The PDK used here is ASAP7 with modified .lib files: the timing, capacitance and power values were changed, while the .lef, .gds and wire RC files are unchanged. All results below are for the modified .lib, and differ from what the original PDK gives.

`config.mk`:
```
export PLATFORM = asap7
export DESIGN_NAME = z80fi_collector
export DESIGN_NICKNAME = d
export VERILOG_FILES = /design/src/rtl/z80fi_pkg.sv /design/src/rtl/z80fi_mcycle_tracker.sv /design/src/rtl/z80fi_collector.sv
export SDC_FILE = /design/constraint.sdc
export NUM_CORES = 2
export LEC_CHECK = 0
export BUFFER_PORTS_ARGS = -buffer_cell BUFx2_ASAP7_75t_R
export CAP_MARGIN = 40
export CORE_MARGIN = 1.2
export CORE_UTILIZATION = 55
export CORNER = TC
export CTS_BUF_LIST = BUFx4_ASAP7_75t_R BUFx8_ASAP7_75t_R BUFx16f_ASAP7_75t_R
export DETAILED_ROUTE_END_ITERATION = 12
export PLACE_DENSITY = 0.87
export SKIP_CTS_REPAIR_TIMING = 1
export SLEW_MARGIN = 20
export SYNTH_ARGS = -nofsm -noshare
export SYNTH_HDL_FRONTEND = slang
export SYNTH_SLANG_ARGS = --single-unit
export TC_NLDM_LIB_FILES = /design/modified/asap7sc7p5t_AO_RVT_TT_nldm_211120.lib /design/modified/asap7sc7p5t_INVBUF_RVT_TT_nldm_220122.lib /design/modified/asap7sc7p5t_OA_RVT_TT_nldm_211120.lib /design/modified/asap7sc7p5t_SIMPLE_RVT_TT_nldm_211120.lib /design/modified/asap7sc7p5t_SEQ_RVT_TT_nldm_220123.lib
export TNS_END_PERCENT = 10
```
`constraint.sdc`:
```
# times in ps, capacitances in fF
create_clock -name clk -period 1070 [get_ports clk]
set_clock_uncertainty 5 [all_clocks]
set_input_delay 107 -clock clk [delete_from_list [all_inputs] [get_ports clk]]
set_output_delay 107 -clock clk [all_outputs]
set_load 2 [all_outputs]
```
`src/rtl/z80fi_pkg.sv`:
```
// Purpose : shared types for the Z80FI retirement-record collector.
// Latency : n/a (types, constants and a helper function only).
// Backpressure: n/a.
// Contents: cycle_type_t M-cycle encoding, z80fi_regs_t architectural snapshot,
//           collector FSM state, saturating 3-bit T-state increment.
package z80fi_pkg;

   typedef enum logic [2:0] {
      CYCLE_NONE     = 3'd0,
      CYCLE_M1       = 3'd1,
      CYCLE_MEM_RD   = 3'd2,
      CYCLE_MEM_WR   = 3'd3,
      CYCLE_IO_RD    = 3'd4,
      CYCLE_IO_WR    = 3'd5,
      CYCLE_INTERNAL = 3'd6
   } cycle_type_t;

   // Main set, alternate set, index/stack/program pointers, I and R.
   typedef struct packed {
      logic [7:0]  a;
      logic [7:0]  f;
      logic [7:0]  b;
      logic [7:0]  c;
      logic [7:0]  d;
      logic [7:0]  e;
      logic [7:0]  h;
      logic [7:0]  l;
      logic [7:0]  a2;
      logic [7:0]  f2;
      logic [7:0]  b2;
      logic [7:0]  c2;
      logic [7:0]  d2;
      logic [7:0]  e2;
      logic [7:0]  h2;
      logic [7:0]  l2;
      logic [15:0] ix;
      logic [15:0] iy;
      logic [15:0] sp;
      logic [15:0] ip;
      logic [7:0]  i;
      logic [7:0]  r;
   } z80fi_regs_t;

   localparam int Z80FI_REGS_W = $bits(z80fi_regs_t);

   typedef enum logic [1:0] {
      ST_IDLE    = 2'd0,
      ST_CAPTURE = 2'd1,
      ST_EMIT    = 2'd2
   } collector_state_t;

   function automatic logic [2:0] sat_inc3(input logic [2:0] v);
      return (v == 3'd7) ? v : v + 3'd1;
   endfunction

endpackage

```
`src/rtl/z80fi_mcycle_tracker.sv`:
```
// Purpose : per-instruction M-cycle slot list: type and saturating T-state count per slot.
// Latency : slot state updates on the clock the strobes are sampled.
// Backpressure: none; M-cycles beyond the last slot are dropped and flagged.
// Ports   : start opens slot 0 with mcycle_type; step marks a capture clock in which
//           mcycle_start opens the next slot, otherwise the current slot counts a T-state.
//           slot_type / slot_tcycles are 3 bits per slot, slot k at [3k+:3]; overflow sticky.
module z80fi_mcycle_tracker
   import z80fi_pkg::*;
#(
   parameter int MAX_MCYCLES = 6
) (
   input  logic                     clk,
   input  logic                     reset_n,
   input  logic                     start,
   input  logic                     step,
   input  logic                     mcycle_start,
   input  logic [2:0]               mcycle_type,
   output logic [3*MAX_MCYCLES-1:0] slot_type,
   output logic [3*MAX_MCYCLES-1:0] slot_tcycles,
   output logic                     overflow
);

   localparam int IDX_W = (MAX_MCYCLES > 1) ? $clog2(MAX_MCYCLES) : 1;
   localparam logic [IDX_W-1:0] LAST_SLOT = IDX_W'(MAX_MCYCLES - 1);

   logic [IDX_W-1:0] idx;

   always_ff @(posedge clk) begin
      if (!reset_n) begin
         idx          <= '0;
         slot_type    <= {MAX_MCYCLES{3'(CYCLE_NONE)}};
         slot_tcycles <= '0;
         overflow     <= 1'b0;
      end else if (start) begin
         idx               <= '0;
         overflow          <= 1'b0;
         slot_type         <= {MAX_MCYCLES{3'(CYCLE_NONE)}};
         slot_type[2:0]    <= mcycle_type;
         slot_tcycles      <= '0;
         slot_tcycles[2:0] <= 3'd1;
      end else if (step) begin
         if (mcycle_start) begin
            if (idx == LAST_SLOT) begin
               overflow <= 1'b1;
            end else begin
               idx                                <= idx + IDX_W'(1);
               slot_type[3*(int'(idx)+1) +: 3]    <= mcycle_type;
               slot_tcycles[3*(int'(idx)+1) +: 3] <= 3'd1;
            end
         end else if (!overflow) begin
            // Once an M-cycle has been dropped, its T-states must not be
            // credited to the last recorded slot.
            slot_tcycles[3*int'(idx) +: 3] <= sat_inc3(slot_tcycles[3*int'(idx) +: 3]);
         end
      end
   end

endmodule

```
`src/rtl/z80fi_collector.sv`:
```
// Purpose : builds one Z80FI retirement record per executed instruction from core strobes.
// Latency : insn_done at clk N -> regs_out sampled at N+1 -> z80fi_valid pulse at N+2.
// Backpressure: none; consumers sample on z80fi_valid, record outputs hold until next emit.
// Ports   : clk/reset_n (sync, active-low); insn_start, mcycle_start, mcycle_type,
//           opcode_valid/opcode_byte, insn_done, regs in; z80fi_valid, z80fi_insn,
//           z80fi_insn_len, z80fi_regs_in/out, z80fi_mcycle_type, z80fi_tcycles, z80fi_error out.
module z80fi_collector
   import z80fi_pkg::*;
#(
   parameter int MAX_INSN_BYTES = 4,
   parameter int MAX_MCYCLES    = 6,
   parameter int REGS_W         = Z80FI_REGS_W
) (
   input  logic                        clk,
   input  logic                        reset_n,
   input  logic                        insn_start,
   input  logic                        mcycle_start,
   input  logic [2:0]                  mcycle_type,
   input  logic                        opcode_valid,
   input  logic [7:0]                  opcode_byte,
   input  logic                        insn_done,
   input  logic [REGS_W-1:0]           regs,
   output logic                        z80fi_valid,
   output logic [8*MAX_INSN_BYTES-1:0] z80fi_insn,
   output logic [2:0]                  z80fi_insn_len,
   output logic [REGS_W-1:0]           z80fi_regs_in,
   output logic [REGS_W-1:0]           z80fi_regs_out,
   output logic [3*MAX_MCYCLES-1:0]    z80fi_mcycle_type,
   output logic [3*MAX_MCYCLES-1:0]    z80fi_tcycles,
   output logic                        z80fi_error
);

   localparam logic [2:0] LEN_MAX = 3'(MAX_INSN_BYTES);

   collector_state_t state;

   // Working set for the instruction in flight; kept apart from the record
   // outputs so an emit can overlap the next instruction's first clock.
   logic [8*MAX_INSN_BYTES-1:0] w_insn;
   logic [2:0]                  w_len;
   logic [REGS_W-1:0]           w_regs_in;
   logic                        w_byte_ovf;
   logic [3*MAX_MCYCLES-1:0]    w_types;
   logic [3*MAX_MCYCLES-1:0]    w_tcycles;
   logic                        w_mc_ovf;

   logic accept_start;
   logic capture_clk;

   // insn_done wins over a simultaneous insn_start while capturing. A start
   // in CAPTURE without done abandons the record and restarts capture.
   assign accept_start = insn_start && !(state == ST_CAPTURE && insn_done);
   assign capture_clk  = (state == ST_CAPTURE) && !accept_start;

   z80fi_mcycle_tracker #(
      .MAX_MCYCLES (MAX_MCYCLES)
   ) u_tracker (
      .clk          (clk),
      .reset_n      (reset_n),
      .start        (accept_start),
      .step         (capture_clk),
      .mcycle_start (mcycle_start),
      .mcycle_type  (mcycle_type),
      .slot_type    (w_types),
      .slot_tcycles (w_tcycles),
      .overflow     (w_mc_ovf)
   );

   always_ff @(posedge clk) begin
      if (!reset_n) begin
         state             <= ST_IDLE;
         w_insn            <= '0;
         w_len             <= '0;
         w_regs_in         <= '0;
         w_byte_ovf        <= 1'b0;
         z80fi_valid       <= 1'b0;
         z80fi_insn        <= '0;
         z80fi_insn_len    <= '0;
         z80fi_regs_in     <= '0;
         z80fi_regs_out    <= '0;
         z80fi_mcycle_type <= {MAX_MCYCLES{3'(CYCLE_NONE)}};
         z80fi_tcycles     <= '0;
         z80fi_error       <= 1'b0;
      end else begin
         z80fi_valid <= 1'b0;

         if (state == ST_EMIT) begin
            z80fi_valid       <= 1'b1;
            z80fi_insn        <= w_insn;
            z80fi_insn_len    <= w_len;
            z80fi_regs_in     <= w_regs_in;
            z80fi_regs_out    <= regs;
            z80fi_mcycle_type <= w_types;
            z80fi_tcycles     <= w_tcycles;
            z80fi_error       <= w_byte_ovf | w_mc_ovf;
         end

         if (accept_start) begin
            state      <= ST_CAPTURE;
            w_regs_in  <= regs;
            w_byte_ovf <= 1'b0;
            w_insn     <= '0;
            if (opcode_valid) begin
               w_insn[7:0] <= opcode_byte;
               w_len       <= 3'd1;
            end else begin
               w_len <= 3'd0;
            end
         end else begin
            case (state)
               ST_CAPTURE: begin
                  if (opcode_valid) begin
                     if (w_len == LEN_MAX) begin
                        w_byte_ovf <= 1'b1;
                     end else begin
                        w_insn[8*int'(w_len) +: 8] <= opcode_byte;
                        w_len                      <= w_len + 3'd1;
                     end
                  end
                  if (insn_done) begin
                     state <= ST_EMIT;
                  end
               end
               ST_EMIT: state <= ST_IDLE;
               default: state <= ST_IDLE;
            endcase
         end
      end
   end

endmodule

```
`asap7_excerpts/config.mk`:
```
# Some lines of asap7/config.mk
# The design's config.mk overrides what is set with ?=.
export DONT_USE_CELLS          = *x1p*_ASAP7* *xp*_ASAP7*
export DONT_USE_CELLS          += SDF* ICG*
export MIN_ROUTING_LAYER       ?= M2
export MIN_CLK_ROUTING_LAYER   ?= M4
export MAX_ROUTING_LAYER       ?= M7
```
`asap7_excerpts/tech.lef`:
```
# Some lines of asap7/lef/asap7_tech_1x_201209.lef
LAYER M1
  TYPE ROUTING ;
  DIRECTION VERTICAL ;
  PITCH 0.036 ;
  WIDTH 0.018 ;
END M1
LAYER M2
  TYPE ROUTING ;
  DIRECTION HORIZONTAL ;
  WIDTH 0.018 ;
  PITCH 0.045 0.036 ;
END M2
LAYER M3
  TYPE ROUTING ;
  DIRECTION VERTICAL ;
  PITCH 0.036 ;
  WIDTH 0.018 ;
END M3
LAYER M4
  TYPE ROUTING ;
  DIRECTION HORIZONTAL ;
  PITCH 0.048 ;
  WIDTH 0.024 ;
END M4
LAYER M5
  TYPE ROUTING ;
  DIRECTION VERTICAL ;
  PITCH 0.048 ;
  WIDTH 0.024 ;
END M5
LAYER M6
  TYPE ROUTING ;
  DIRECTION HORIZONTAL ;
  PITCH 0.064 ;
  WIDTH 0.032 ;
END M6
LAYER M7
  TYPE ROUTING ;
  DIRECTION VERTICAL ;
  PITCH 0.064 ;
  WIDTH 0.032 ;
  TYPE ROUTING ;
  DIRECTION VERTICAL ;
END M7
# Some lines of asap7/lef/asap7sc7p5t_28_R_1x_220121a.lef
SITE asap7sc7p5t
  CLASS CORE ;
  SIZE 0.054 BY 0.270 ;
END asap7sc7p5t
```
`asap7_excerpts/setRC.tcl`:
```
# Some lines of asap7/setRC.tcl
# Resistance in kohm and capacitance in fF, per um of wire. Final timing uses extracted values instead.
set_layer_rc -layer M2 -resistance 4.62311E-02 -capacitance 1.84542E-01
set_layer_rc -layer M3 -resistance 3.63251E-02 -capacitance 1.53955E-01
set_layer_rc -layer M4 -resistance 2.03083E-02 -capacitance 1.89434E-01
set_layer_rc -layer M5 -resistance 1.93005E-02 -capacitance 1.71593E-01
set_layer_rc -layer M6 -resistance 1.18619E-02 -capacitance 1.76146E-01
set_layer_rc -layer M7 -resistance 1.25311E-02 -capacitance 1.47030E-01
set_wire_rc -signal -resistance 3.23151E-02 -capacitance 1.73323E-01
set_wire_rc -clock -resistance 5.13971E-02 -capacitance 1.44549E-01
```
`asap7_excerpts/modified/cells.lib`:
```
/* Modified .lib (not the original ASAP7 values) */
/* Excerpt of the modified library that the flow read. It holds, for a selection of cell families,
   the type with the most instances after synthesis. It also covers part of the worst setup path
   after layout. Some of that path's arcs have their delay table, with only the index points near
   the path's slews and loads. The other tables are samples, cut to their first index points. All
   files have the units and conditions of the first. Everything else is left out. */
/* /design/modified/asap7sc7p5t_AO_RVT_TT_nldm_211120.lib (modified) */
library (asap7sc7p5t_AO_RVT_TT_nldm_211120) {
  delay_model : table_lookup;
  capacitive_load_unit (1,ff);
  leakage_power_unit : "1pW";
  time_unit : "1ps";
  voltage_unit : "1V";
  nom_voltage : 0.7;
  lu_table_template (delay_template_7x7_x1) {
    variable_1 : input_net_transition;
    variable_2 : total_output_net_capacitance;
  }
  cell (AO21x1_ASAP7_75t_R) {
    area : 0.08748;
    leakage_power () {
      value : 308.186;
    }
    pin (Y) {
      direction : output;
      function : "(A1 * A2) + (B)";
      timing () {
        related_pin : "A1";
        timing_sense : positive_unate;
        timing_type : combinational;
        cell_rise (delay_template_7x7_x1) {
          index_1 ("5, 10, 20");
          index_2 ("0.72, 1.44");
          values ( \
            "27.5987, 33.0157", \
            "29.4326, 34.8469", \
            "32.8011, 38.2212" \
          );
        }
      }
    }
    pin (A1) {
      direction : input;
      capacitance : 0.600507;
      rise_capacitance : 0.600507;
      fall_capacitance : 0.591277;
    }
    pin (A2) {
      direction : input;
      capacitance : 0.615622;
      rise_capacitance : 0.615622;
      fall_capacitance : 0.615179;
    }
    pin (B) {
      direction : input;
      capacitance : 0.616396;
      rise_capacitance : 0.609671;
      fall_capacitance : 0.616396;
    }
  }
}
/* /design/modified/asap7sc7p5t_INVBUF_RVT_TT_nldm_220122.lib (modified) */
library (asap7sc7p5t_INVBUF_RVT_TT_nldm_211120) {
  lu_table_template (delay_template_7x7_x1) {
    variable_1 : input_net_transition;
    variable_2 : total_output_net_capacitance;
  }
  power_lut_template (power_template_7x7_x1) {
    variable_1 : input_transition_time;
    variable_2 : total_output_net_capacitance;
  }
  cell (BUFx24_ASAP7_75t_R) {
    area : 0.4374;
    pin (Y) {
      direction : output;
      function : "A";
      timing () {
        related_pin : "A";
        timing_sense : positive_unate;
        timing_type : combinational;
        cell_rise (delay_template_7x7_x1) {
          index_1 ("40, 80, 160, 320");
          index_2 ("23.04, 46.08, 92.16, 184.32");
          values ( \
            "55.522, 63.9661, 79.0581, 107.738", \
            "69.6916, 78.333, 93.6322, 122.301", \
            "89.4478, 98.4574, 113.983, 142.977", \
            "114.875, 124.708, 140.725, 169.704" \
          );
        }
      }
    }
    pin (A) {
      direction : input;
      capacitance : 2.53828;
      rise_capacitance : 2.53776;
      fall_capacitance : 2.53828;
    }
  }
  cell (BUFx2_ASAP7_75t_R) {
    area : 0.0729;
    leakage_power () {
      value : 158.254;
    }
    pin (Y) {
      direction : output;
      function : "A";
      internal_power () {
        related_pin : "A";
        rise_power (power_template_7x7_x1) {
          index_1 ("5, 10");
          index_2 ("1.44, 2.88, 5.76");
          values ( \
            "0.132083, 0.138399, 0.144103", \
            "0.129312, 0.135104, 0.141564" \
          );
        }
      }
    }
    pin (A) {
      direction : input;
      capacitance : 0.577021;
      rise_capacitance : 0.577021;
      fall_capacitance : 0.576968;
    }
  }
  cell (INVx1_ASAP7_75t_R) {
    area : 0.04374;
    leakage_power () {
      value : 124.827;
    }
    pin (Y) {
      direction : output;
      function : "!A";
      timing () {
        related_pin : "A";
        timing_sense : negative_unate;
        timing_type : combinational;
        cell_rise (delay_template_7x7_x1) {
          index_1 ("160, 320");
          index_2 ("5.76, 11.52, 23.04");
          values ( \
            "79.257, 112.466, 163.247", \
            "109.023, 155.592, 222.66" \
          );
        }
      }
    }
    pin (A) {
      direction : input;
      capacitance : 0.719116;
      rise_capacitance : 0.719116;
      fall_capacitance : 0.718791;
    }
  }
}
/* /design/modified/asap7sc7p5t_OA_RVT_TT_nldm_211120.lib (modified) */
library (asap7sc7p5t_OA_RVT_TT_nldm_211120) {
  lu_table_template (delay_template_7x7_x1) {
    variable_1 : input_net_transition;
    variable_2 : total_output_net_capacitance;
  }
  power_lut_template (power_template_7x7_x1) {
    variable_1 : input_transition_time;
    variable_2 : total_output_net_capacitance;
  }
  cell (OA211x2_ASAP7_75t_R) {
    area : 0.11664;
    leakage_power () {
      value : 278.865;
    }
    pin (Y) {
      direction : output;
      function : "(A1 * B * C) + (A2 * B * C)";
      timing () {
        related_pin : "A2";
        timing_sense : positive_unate;
        timing_type : combinational;
        cell_rise (delay_template_7x7_x1) {
          index_1 ("160, 320");
          index_2 ("1.44, 2.88");
          values ( \
            "62.9591, 68.1001", \
            "77.6293, 83.4464" \
          );
        }
      }
      internal_power () {
        related_pin : "C";
        when : "(!A1 * A2 * B)";
        rise_power (power_template_7x7_x1) {
          index_1 ("5, 10");
          index_2 ("1.44, 2.88, 5.76");
          values ( \
            "0.189749, 0.195982, 0.203945", \
            "0.187762, 0.194135, 0.202645" \
          );
        }
      }
    }
    pin (A1) {
      direction : input;
      capacitance : 0.444164;
      rise_capacitance : 0.439642;
      fall_capacitance : 0.444164;
    }
    pin (A2) {
      direction : input;
      capacitance : 0.470386;
      rise_capacitance : 0.470152;
      fall_capacitance : 0.470386;
    }
    pin (B) {
      direction : input;
      capacitance : 0.358369;
      rise_capacitance : 0.358369;
      fall_capacitance : 0.35267;
    }
    pin (C) {
      direction : input;
      capacitance : 0.368053;
      rise_capacitance : 0.368053;
      fall_capacitance : 0.360229;
    }
  }
}
/* /design/modified/asap7sc7p5t_SIMPLE_RVT_TT_nldm_211120.lib (modified) */
library (asap7sc7p5t_SIMPLE_RVT_TT_nldm_211120) {
  lu_table_template (delay_template_7x7_x1) {
    variable_1 : input_net_transition;
    variable_2 : total_output_net_capacitance;
  }
  cell (AND2x2_ASAP7_75t_R) {
    area : 0.08748;
    pin (Y) {
      direction : output;
      function : "(A * B)";
      timing () {
        related_pin : "B";
        timing_sense : positive_unate;
        timing_type : combinational;
        cell_rise (delay_template_7x7_x1) {
          index_1 ("160, 320");
          index_2 ("23.04, 46.08, 92.16");
          values ( \
            "86.4868, 130.644, 218.157", \
            "97.3008, 141.32, 229.102" \
          );
        }
      }
    }
    pin (A) {
      direction : input;
      capacitance : 0.502659;
      rise_capacitance : 0.502659;
      fall_capacitance : 0.488907;
    }
    pin (B) {
      direction : input;
      capacitance : 0.547375;
      rise_capacitance : 0.547066;
      fall_capacitance : 0.547375;
    }
  }
  cell (AND3x1_ASAP7_75t_R) {
    area : 0.08748;
    leakage_power () {
      value : 135.018;
    }
    pin (Y) {
      direction : output;
      function : "(A * B * C)";
    }
    pin (A) {
      direction : input;
      capacitance : 0.613345;
      rise_capacitance : 0.612666;
      fall_capacitance : 0.613345;
    }
    pin (B) {
      direction : input;
      capacitance : 0.575136;
      rise_capacitance : 0.575136;
      fall_capacitance : 0.562745;
    }
    pin (C) {
      direction : input;
      capacitance : 0.574382;
      rise_capacitance : 0.574382;
      fall_capacitance : 0.560848;
    }
  }
  cell (NAND2x1_ASAP7_75t_R) {
    area : 0.08748;
    leakage_power () {
      value : 154.188;
    }
    pin (Y) {
      direction : output;
      function : "(!A) + (!B)";
      timing () {
        related_pin : "A";
        timing_sense : negative_unate;
        timing_type : combinational;
        cell_rise (delay_template_7x7_x1) {
          index_1 ("5, 10, 20");
          index_2 ("0.72, 1.44");
          values ( \
            "10.0658, 12.9411", \
            "11.7297, 14.6994", \
            "15.2782, 18.1919" \
          );
        }
      }
    }
    pin (A) {
      direction : input;
      capacitance : 1.02979;
      rise_capacitance : 1.02979;
      fall_capacitance : 0.99213;
    }
    pin (B) {
      direction : input;
      capacitance : 1.02994;
      rise_capacitance : 1.0284;
      fall_capacitance : 1.02994;
    }
  }
  cell (NOR2x1_ASAP7_75t_R) {
    area : 0.08748;
    leakage_power () {
      value : 161.664;
    }
    pin (Y) {
      direction : output;
      function : "(!A * !B)";
      timing () {
        related_pin : "A";
        timing_sense : negative_unate;
        timing_type : combinational;
        cell_rise (delay_template_7x7_x1) {
          index_1 ("5, 10, 20");
          index_2 ("0.72, 1.44");
          values ( \
            "11.6802, 15.211", \
            "13.5724, 17.1312", \
            "16.5768, 20.5368" \
          );
        }
      }
    }
    pin (A) {
      direction : input;
      capacitance : 1.11151;
      rise_capacitance : 1.06975;
      fall_capacitance : 1.11151;
    }
    pin (B) {
      direction : input;
      capacitance : 1.12907;
      rise_capacitance : 1.12907;
      fall_capacitance : 1.12633;
    }
  }
  cell (OR3x1_ASAP7_75t_R) {
    area : 0.08748;
    leakage_power () {
      value : 205.476;
    }
    pin (Y) {
      direction : output;
      function : "(A) + (B) + (C)";
      timing () {
        related_pin : "A";
        timing_sense : positive_unate;
        timing_type : combinational;
        cell_rise (delay_template_7x7_x1) {
          index_1 ("5, 10");
          index_2 ("0.72, 1.44");
          values ( \
            "15.0343, 18.4924", \
            "16.9279, 20.3794" \
          );
        }
      }
    }
    pin (A) {
      direction : input;
      capacitance : 0.703896;
      rise_capacitance : 0.703896;
      fall_capacitance : 0.7014;
    }
    pin (B) {
      direction : input;
      capacitance : 0.658144;
      rise_capacitance : 0.644674;
      fall_capacitance : 0.658144;
    }
    pin (C) {
      direction : input;
      capacitance : 0.658484;
      rise_capacitance : 0.643758;
      fall_capacitance : 0.658484;
    }
  }
  cell (XNOR2x2_ASAP7_75t_R) {
    area : 0.16038;
    leakage_power () {
      value : 345.344;
    }
    pin (Y) {
      direction : output;
      function : "(A * B) + (!A * !B)";
      timing () {
        related_pin : "A";
        timing_sense : positive_unate;
        timing_type : combinational;
        when : "B";
        cell_rise (delay_template_7x7_x1) {
          index_1 ("5, 10, 20");
          index_2 ("1.44, 2.88");
          values ( \
            "28.6004, 33.4272", \
            "30.1084, 34.9345", \
            "33.0446, 37.8547" \
          );
        }
      }
    }
    pin (A) {
      direction : input;
      capacitance : 1.01156;
      rise_capacitance : 1.00713;
      fall_capacitance : 1.01156;
    }
    pin (B) {
      direction : input;
      capacitance : 0.977962;
      rise_capacitance : 0.977962;
      fall_capacitance : 0.869201;
    }
  }
}
/* /design/modified/asap7sc7p5t_SEQ_RVT_TT_nldm_220123.lib (modified) */
library (asap7sc7p5t_SEQ_RVT_TT_nldm_220123) {
  lu_table_template (delay_template_7x7) {
    variable_1 : input_net_transition;
    variable_2 : total_output_net_capacitance;
  }
  power_lut_template (passive_power_template_7x1) {
    variable_1 : input_transition_time;
  }
  cell (DFFHQNx1_ASAP7_75t_R) {
    area : 0.2916;
    leakage_power () {
      value : 431.906;
    }
    pin (QN) {
      direction : output;
      function : "IQN";
    }
    pin (CLK) {
      direction : input;
      capacitance : 0.650388;
      rise_capacitance : 0.65002;
      fall_capacitance : 0.650388;
      internal_power () {
        when : "(!D * !QN)";
        fall_power (passive_power_template_7x1) {
          index_1 ("5, 10");
          values ( \
            "0.476285, 0.473436" \
          );
        }
      }
    }
    pin (D) {
      direction : input;
      capacitance : 0.765586;
      rise_capacitance : 0.765586;
      fall_capacitance : 0.761317;
    }
    ff (IQN,IQNN) {
      clocked_on : "CLK";
      next_state : "!D";
    }
  }
  cell (DFFHQNx3_ASAP7_75t_R) {
    area : 0.32076;
    pin (QN) {
      direction : output;
      function : "IQN";
      timing () {
        related_pin : "CLK";
        timing_sense : non_unate;
        timing_type : rising_edge;
        cell_fall (delay_template_7x7) {
          index_1 ("10, 20, 40");
          index_2 ("11.52, 23.04, 46.08");
          values ( \
            "167.595, 199.652, 252.503", \
            "173.652, 205.704, 258.556", \
            "184, 216.059, 268.916" \
          );
        }
      }
    }
    pin (CLK) {
      direction : input;
      capacitance : 0.651109;
      rise_capacitance : 0.651109;
      fall_capacitance : 0.650739;
    }
    pin (D) {
      direction : input;
      capacitance : 0.765392;
      rise_capacitance : 0.765392;
      fall_capacitance : 0.761684;
    }
    ff (IQN,IQNN) {
      clocked_on : "CLK";
      next_state : "!D";
    }
  }
}
```
Results with the modified .lib:
Word-level counts from Yosys, hierarchy flattened
Cells that the tools add are included.
{"block": "op_classes", "addsub": 7, "multipliers": 2, "n_eq_ne": 12, "n_shift": 8, "muxes": 28, "n_bitwise": 5, "n_reduce_logical": 19}
{"operator": "$neg 32->33", "count": 2}
{"operator": "$shift 3x33->18 const A", "count": 2}
{"operator": "$shiftx 3x33->18", "count": 2}
{"operator": "$bwmux 18", "count": 3}
{"operator": "$mux 18", "count": 3}
{"operator": "$mux 8", "count": 5}
{"operator": "$neg 6->33", "count": 1}
{"operator": "$shift 8x33->32 const A", "count": 1}
{"operator": "$shiftx 3x33->18 const A", "count": 1}
{"operator": "$shiftx 8x33->32", "count": 1}
{"operator": "$bwmux 32", "count": 1}
{"operator": "$mul 3x32->32 const A", "count": 1}
{"operator": "$mux 3", "count": 9}
{"operator": "$reduce_and 3->1", "count": 8}
{"operator": "$shiftx 18x6->3", "count": 1}
{"operator": "$add 3x1->3 const B", "count": 3}
{"operator": "$eq 3x3->1 const B", "count": 3}
{"operator": "$ne 3x3->1 const B", "count": 3}
{"operator": "$ne 2x2->1 const B", "count": 4}
{"operator": "$reduce_bool 2->1", "count": 4}
{"operator": "$mux 1", "count": 7}
{"operator": "$mul 2x3->5 const A", "count": 1}
{"operator": "$add 3x1->4 const B", "count": 1}
{"operator": "$not 1->1", "count": 4}
{"operator": "7 further kinds", "count": 10}
{"block": "totals", "ff_bits": 775, "inputBits": 225, "out_inout_bits": 489, "word_cells": 102}

Logic depth before layout (Yosys ltp)
{"block": "depth", "word_depth": 10, "ltp_mapped": 10}

Cells and area by module
From an unflattened synthesis, not the netlist that was laid out.
{"block": "unflattened", "hier_cells": 3996, "area_unflattened_um2": 498.694}
{"module": "z80fi_collector", "instances": 1, "cells_per_inst": 3714, "area_each_um2": 465.466, "seq_area_each_um2": 214.326}
{"module": "z80fi_mcycle_tracker", "instances": 1, "cells_per_inst": 282, "area_each_um2": 33.228, "seq_area_each_um2": 11.664}

Worst setup path after synthesis
OpenSTA, ideal clock, no wires.
{"block": "synth_path", "kind": "reg2reg", "from": "register u_tracker.idx[1]", "to": "register u_tracker.slot_tcycles[1]", "setup_time_ps": 10.4, "arrival_time_ps": 457.1, "path_slack_ps": 597.5, "stages_incl_launch_ff": 9, "period_less_slack_ps": 472.5, "cell_sequence": "DFFHQNx1 BUFx12f BUFx12f AND2x4 OA211x2 AO221x1 AO21x2 OA211x2 BUFx6f"}
{"block": "synth_via", "elab_chain_cells": 8, "word_cells_on_any_way": 21}
{"item": "start: declaration", "line_no": "z80fi_mcycle_tracker.sv:26", "source": "logic [IDX_W-1:0] idx;"}
{"item": "start signal: assignment", "line_no": "z80fi_mcycle_tracker.sv:46", "source": "idx <= idx + IDX_W'(1);"}
{"item": "parallel branches: the longest is 8 deep, another holds $neg 32->33"}
{"item": "end signal: indexed assignment", "line_no": "z80fi_mcycle_tracker.sv:53", "source": "slot_tcycles[3*int'(idx) +: 3] <= sat_inc3(slot_tcycles[3*int'(idx) +: 3]);"}
{"item": "end: declaration", "line_no": "z80fi_mcycle_tracker.sv:19", "source": "output logic [3*MAX_MCYCLES-1:0] slot_tcycles,"}
Parallel ways; which one is timed is not known. The select of a mux whose other input is x is not followed.
A chain may end at the register's enable or synchronous reset.

Final worst setup path
{"block": "layout_path", "from": "register state[1]", "to": "register z80fi_regs_out[148]"}
{"block": "layout_via", "elab_chain_cells": 1}
{"item": "start: declaration", "line_no": "z80fi_collector.sv:35", "source": "collector_state_t state;"}
{"item": "start signal: assignment", "line_no": "z80fi_collector.sv:71", "source": "state <= ST_IDLE;"}
{"item": "start signal: assignment", "line_no": "z80fi_collector.sv:99", "source": "state <= ST_CAPTURE;"}
{"item": "start signal: assignment", "line_no": "z80fi_collector.sv:121", "source": "state <= ST_EMIT;"}
{"item": "$eq 2x2->1", "line_no": "z80fi_collector.sv:87", "source": "if (state == ST_EMIT) begin"}
{"item": "end signal: assignment", "line_no": "z80fi_collector.sv:92", "source": "z80fi_regs_out <= regs;"}
{"item": "end: declaration", "line_no": "z80fi_collector.sv:27", "source": "output logic [REGS_W-1:0] z80fi_regs_out,"}
No other way between the ends.

Use of the excerpt's cells after synthesis
{"cell_type": "BUFx2", "count": 991, "total_area_um2": 72.244}
{"cell_type": "DFFHQNx1", "count": 775, "total_area_um2": 225.990}
{"cell_type": "OA211x2", "count": 751, "total_area_um2": 87.597}
{"cell_type": "INVx1", "count": 529, "total_area_um2": 23.138}
{"cell_type": "NAND2x1", "count": 514, "total_area_um2": 44.965}
{"cell_type": "OR3x1", "count": 236, "total_area_um2": 20.645}
{"cell_type": "AND3x1", "count": 28, "total_area_um2": 2.449}
{"cell_type": "AND2x2", "count": 26, "total_area_um2": 2.274}
{"cell_type": "AO21x1", "count": 26, "total_area_um2": 2.274}
{"cell_type": "NOR2x1", "count": 12, "total_area_um2": 1.050}
{"cell_type": "XNOR2x2", "count": 2, "total_area_um2": 0.321}
{"cell_type": "types not in the excerpt (23)", "count": 99, "total_area_um2": 12.393}
{"cell_type": "total", "count": 3989, "total_area_um2": 495.341}

Cell delays on the worst setup path of the routed design
With extracted wires. A load is pins plus wire; the timer also models wire resistance, so a delay can differ from the table's value at that load.
{"block": "layout_launch", "kind": "reg2reg", "launch_clock_arrival_ps": 163.2}
{"cell_type": "DFFHQNx3", "pins": "CLK to QN", "edge_in_out": "rise to fall", "input_wire_delay_ps": 0.0, "input_slew_ps": 28.8, "fanout": 34, "output_load_fF": 29.76, "arc_delay_ps": 219.1, "t_out_ps": 382.3}
{"cell_type": "INVx1", "pins": "A to Y", "edge_in_out": "fall to rise", "input_wire_delay_ps": 1.1, "input_slew_ps": 184.4, "fanout": 18, "output_load_fF": 14.16, "arc_delay_ps": 130.0, "t_out_ps": 513.5}
{"cell_type": "AND2x2", "pins": "B to Y", "edge_in_out": "rise to rise", "input_wire_delay_ps": 1.9, "input_slew_ps": 172.4, "fanout": 30, "output_load_fF": 37.03, "arc_delay_ps": 109.8, "t_out_ps": 625.2}
{"cell_type": "BUFx24", "pins": "A to Y", "edge_in_out": "rise to rise", "input_wire_delay_ps": 4.4, "input_slew_ps": 174.4, "fanout": 33, "output_load_fF": 28.60, "arc_delay_ps": 90.6, "t_out_ps": 720.2}
{"cell_type": "BUFx24", "pins": "A to Y", "edge_in_out": "rise to rise", "input_wire_delay_ps": 12.9, "input_slew_ps": 58.4, "fanout": 116, "output_load_fF": 92.81, "arc_delay_ps": 66.0, "t_out_ps": 799.1}
{"cell_type": "OA211x2", "pins": "A2 to Y", "edge_in_out": "rise to rise", "input_wire_delay_ps": 63.2, "input_slew_ps": 208.9, "fanout": 1, "output_load_fF": 1.11, "arc_delay_ps": 66.2, "t_out_ps": 928.5}
{"block": "layout_capture", "arrival_time_ps": 928.6, "required_ps": 1195.4, "path_slack_ps": 266.8}

Results with the modified .lib:
==> key figures <==
Pwr
  – Total power per unit cell area: 2980 nW/um^2
  – Peak VDD IR: 1.73 mV
  – Leakage: 885 nW
  – Final Power: 1.61 mW

Place
  – Gpl congestion: 0.577
  – HPWL Detailed: 7220 um
  – Placed cells: 3992
  – Port Buffer Count: 713

Cells and area
  – Diodes inserted: 0
  – Nets: 4440
  – Multi-input gate area: 170 um^2
  – Final Non-Filler Cells: 4521
  – Share of layout cells above drive strength 1: 0.492
  – Register area: 226 um^2
  – Area Growth Syn to Fin: 8.67%
  – Filler Cell Count: 3514
  – Most common cell after layout, fill and taps aside: BUFx2
  – Most frequent cells in the layout: BUFx2 (1158), DFFHQNx1 (773), OA211x2 (751)
  – Fin util: 0.606

Route
  – Via count: 34616
  – DRT antenna net count: 0
  – # DRC: 0
  – 1st-pass router iterations: 5
  – Wire per inst: 2.48 um
  – Total wire length: 11200 um
  – Initial DRC count: 1139
  – Vias per inst: 7.66

Floorplan
  – Initial core utilization: 0.557
  – Die Span X: 32.4 um
  – FP Rows: 110
  – Core area: 889 um^2
  – Die height: 32.4 um
  – Die area: 1050 um^2
  – IO Pins: 714

STA
  – Final setup vio count: 0
  – Hold violation count in the final report: 0
  – Slew @ Worst Pin: 268 ps
  – Final period utilization: 0.751
  – Unrepaired setup endpoints after global routing: false
  – Fmax: 1250 MHz
  – Slew Viols, Final: 0
  – Min Clock Period, post-route: 803 ps
  – Setup_tns: 0 ps
  – Max-slew headroom: 0.162

Logic synthesis
  – Yosys top cell area share: 0.456
  – Yosys warns: 1
  – Post-synth top area cell: DFFHQNx1
  – Synth Instances: 3989
  – Seq/Total Area, Yosys: 0.456
  – Register bit total from synthesis: 775
  – Mapped cell area: 495 um^2
  – Net Count, Synth: 4214
  – Post-Syn Area per Cell: 0.124 um^2
  – Cell variety after synth: 34
  – Top post-synthesis cells by area: DFFHQNx1 (46%), OA211x2 (18%), BUFx2 (15%)

Clocking
  – TritonCTS Buffers: 43
  – Clk sinks: 775
  – Root Buffer: BUFx8
  – Clk buf depth: 3
  – Htree depth: 2
  – Clock slew at reported path FFs: 31 ps
  – Worst skew pair latency: 165 ps
  – CTS tree: done

Critical path
  – Worst Reg-to-Reg Cells: 5
  – Critical path endpoint category: flop
  – Most Frequent Cell on Critical Path: BUFx24
  – CP max stage cell: DFFHQNx3
  – Reg2reg start: state[1]$_SDFFE_PP0P_
  – Crit path cell chain: INVx1, AND2x2, BUFx24, BUFx24, OA211x2
  – Worst Path Arrival: 929 ps
  – Required time of the critical path: 1195 ps
  – R2R Path End: z80fi_regs_out[148]$_SDFFE_PN0P_
  – CP top delay family: buffers and inverters
  – Reg2reg setup slack: 267 ps
  – Crit Path Class: flop to flop
  – CP peak stage delay: 219 ps
  – Critical Path Source Type: flop
  – Crit path max fanout: 116
  – Critical path buffers and inverters: 3
  – CP startpoint: state[1]$_SDFFE_PP0P_

Hold path
  – HP Start: opcode_byte[7]
  – Worst Hold Path EP: w_insn[7]$_SDFFE_PN0P_
  – Min-delay worst type: primary input to flop
  – Hold path depth: 4

Global route
  – M4 usage: 0.0515
  – Busiest grt layer: M2
  – Total track usage: 0.112
  – Pin count of the biggest net entering global routing: 149
  – M2 usage: 0.252
  – Global route total overflow: 0
  – First-pass GRT wire length: 15300 um
  – M3 Track Usage GR: 0.211
  – Vias in the first global route: 27791

Status
  – Status: complete, no violations

Flow run
  – Max cap viols: 0
final cells by class:
class                           count  area share
Tap cell                          276      0.0150
Clock buffer                       55      0.0290
Multi-Input combinational cell   1663       0.317
Timing Repair Buffer             1202       0.171
Clock inverter                     20     0.00482
Inverter                          530      0.0433
Sequential cell                   775       0.420
tightest hold or removal path, cell delays in order:
cell	delay (ps)
BUFx2	23
BUFx2	31
AO22x1	33
AND2x2	19
sequential cells by signal (all words and copies together), names as in the netlist, 18 cells and up:
signal                  count
w_regs_in                 208
z80fi_regs_in             208
z80fi_regs_out            208
w_insn                     32
z80fi_insn                 32
u_tracker.slot_tcycles     18
u_tracker.slot_type        18
z80fi_mcycle_type          18
z80fi_tcycles              18
cells in the mapped netlist, drive strengths merged:
| master | instances |
|---|---|
| BUF | 1021 |
| DFFHQN | 775 |
| OA211 | 751 |
| INV | 530 |
| NAND2 | 514 |
| OR3 | 236 |
| AND3 | 28 |
| AND2 | 27 |
| AO21 | 27 |
| OA21 | 18 |
| NOR2 | 12 |
| AO22 | 9 |
| OR4 | 6 |
| AND4 | 5 |
| AO31 | 5 |
| AOI21 | 5 |
| NAND3 | 3 |
| OAI21 | 3 |
| AO211 | 2 |
| AOI221 | 2 |
| OR2 | 2 |
| OR5 | 2 |
| XNOR2 | 2 |
| AO221 | 1 |
| AOI211 | 1 |
| AOI22 | 1 |
| OA33 | 1 |
per-layer routing:
metal / vias to the layer above / wire length (um)
M2: 18268 / 3680
M5: 12 / 561
M3: 2987 / 5300
M6: 0 / 12
M1: 12795 / -
M4: 554 / 1670
M7: - / 0
power by group:
part	leakage [nW]	internal, mW	switching [mW]	total (mW)
logic	528	0.0997	0.114	0.214
registers	324	0.748	0.0237	0.772
clock network	33.2	0.243	0.377	0.620
total	885	1.09	0.514	1.61
per-stage QoR:
step           hold slack, ps  setup WS (ps)  instance area [um^2]
2_1_floorplan            96.8            598                   495
3_3_place_gp              100            352                   484
3_5_place_dp              101            346                   484
4_1_cts                 -60.0            335                   502
5_1_grt                  1.20            257                   538
6_report                 10.8            267                   538
logic make-up (layout without fill, tap and decap cells):
logic type,count (synthesis),count (layout),synth area share
AND/OR/NAND/NOR,835,835,0.148
XOR/XNOR,2,2,0.000648
buffers and inverters,1551,1807,0.200
flip-flops,775,775,0.456
AO/OA/AOI/OAI,826,826,0.195
how the worst max path moves through the flow:
| stage | end | slack, ps | depth (start not counted) |
|---|---|---|---|
| global route | z80fi_regs_in[144]$_SDFFE_PN0P_ | 257 | 5 |
| detailed placement | z80fi_regs_in[206]$_SDFFE_PN0P_ | 346 | 4 |
| finish | z80fi_regs_out[148]$_SDFFE_PN0P_ | 267 | 5 |
| global placement | z80fi_regs_out[206]$_SDFFE_PN0P_ | 352 | 4 |
| floorplan | u_tracker.slot_tcycles[1]$_SDFFE_PP0P_ | 598 | 8 |
| CTS | z80fi_regs_in[206]$_SDFFE_PN0P_ | 335 | 4 |
Note: power is estimated with default switching activity, not from simulation.
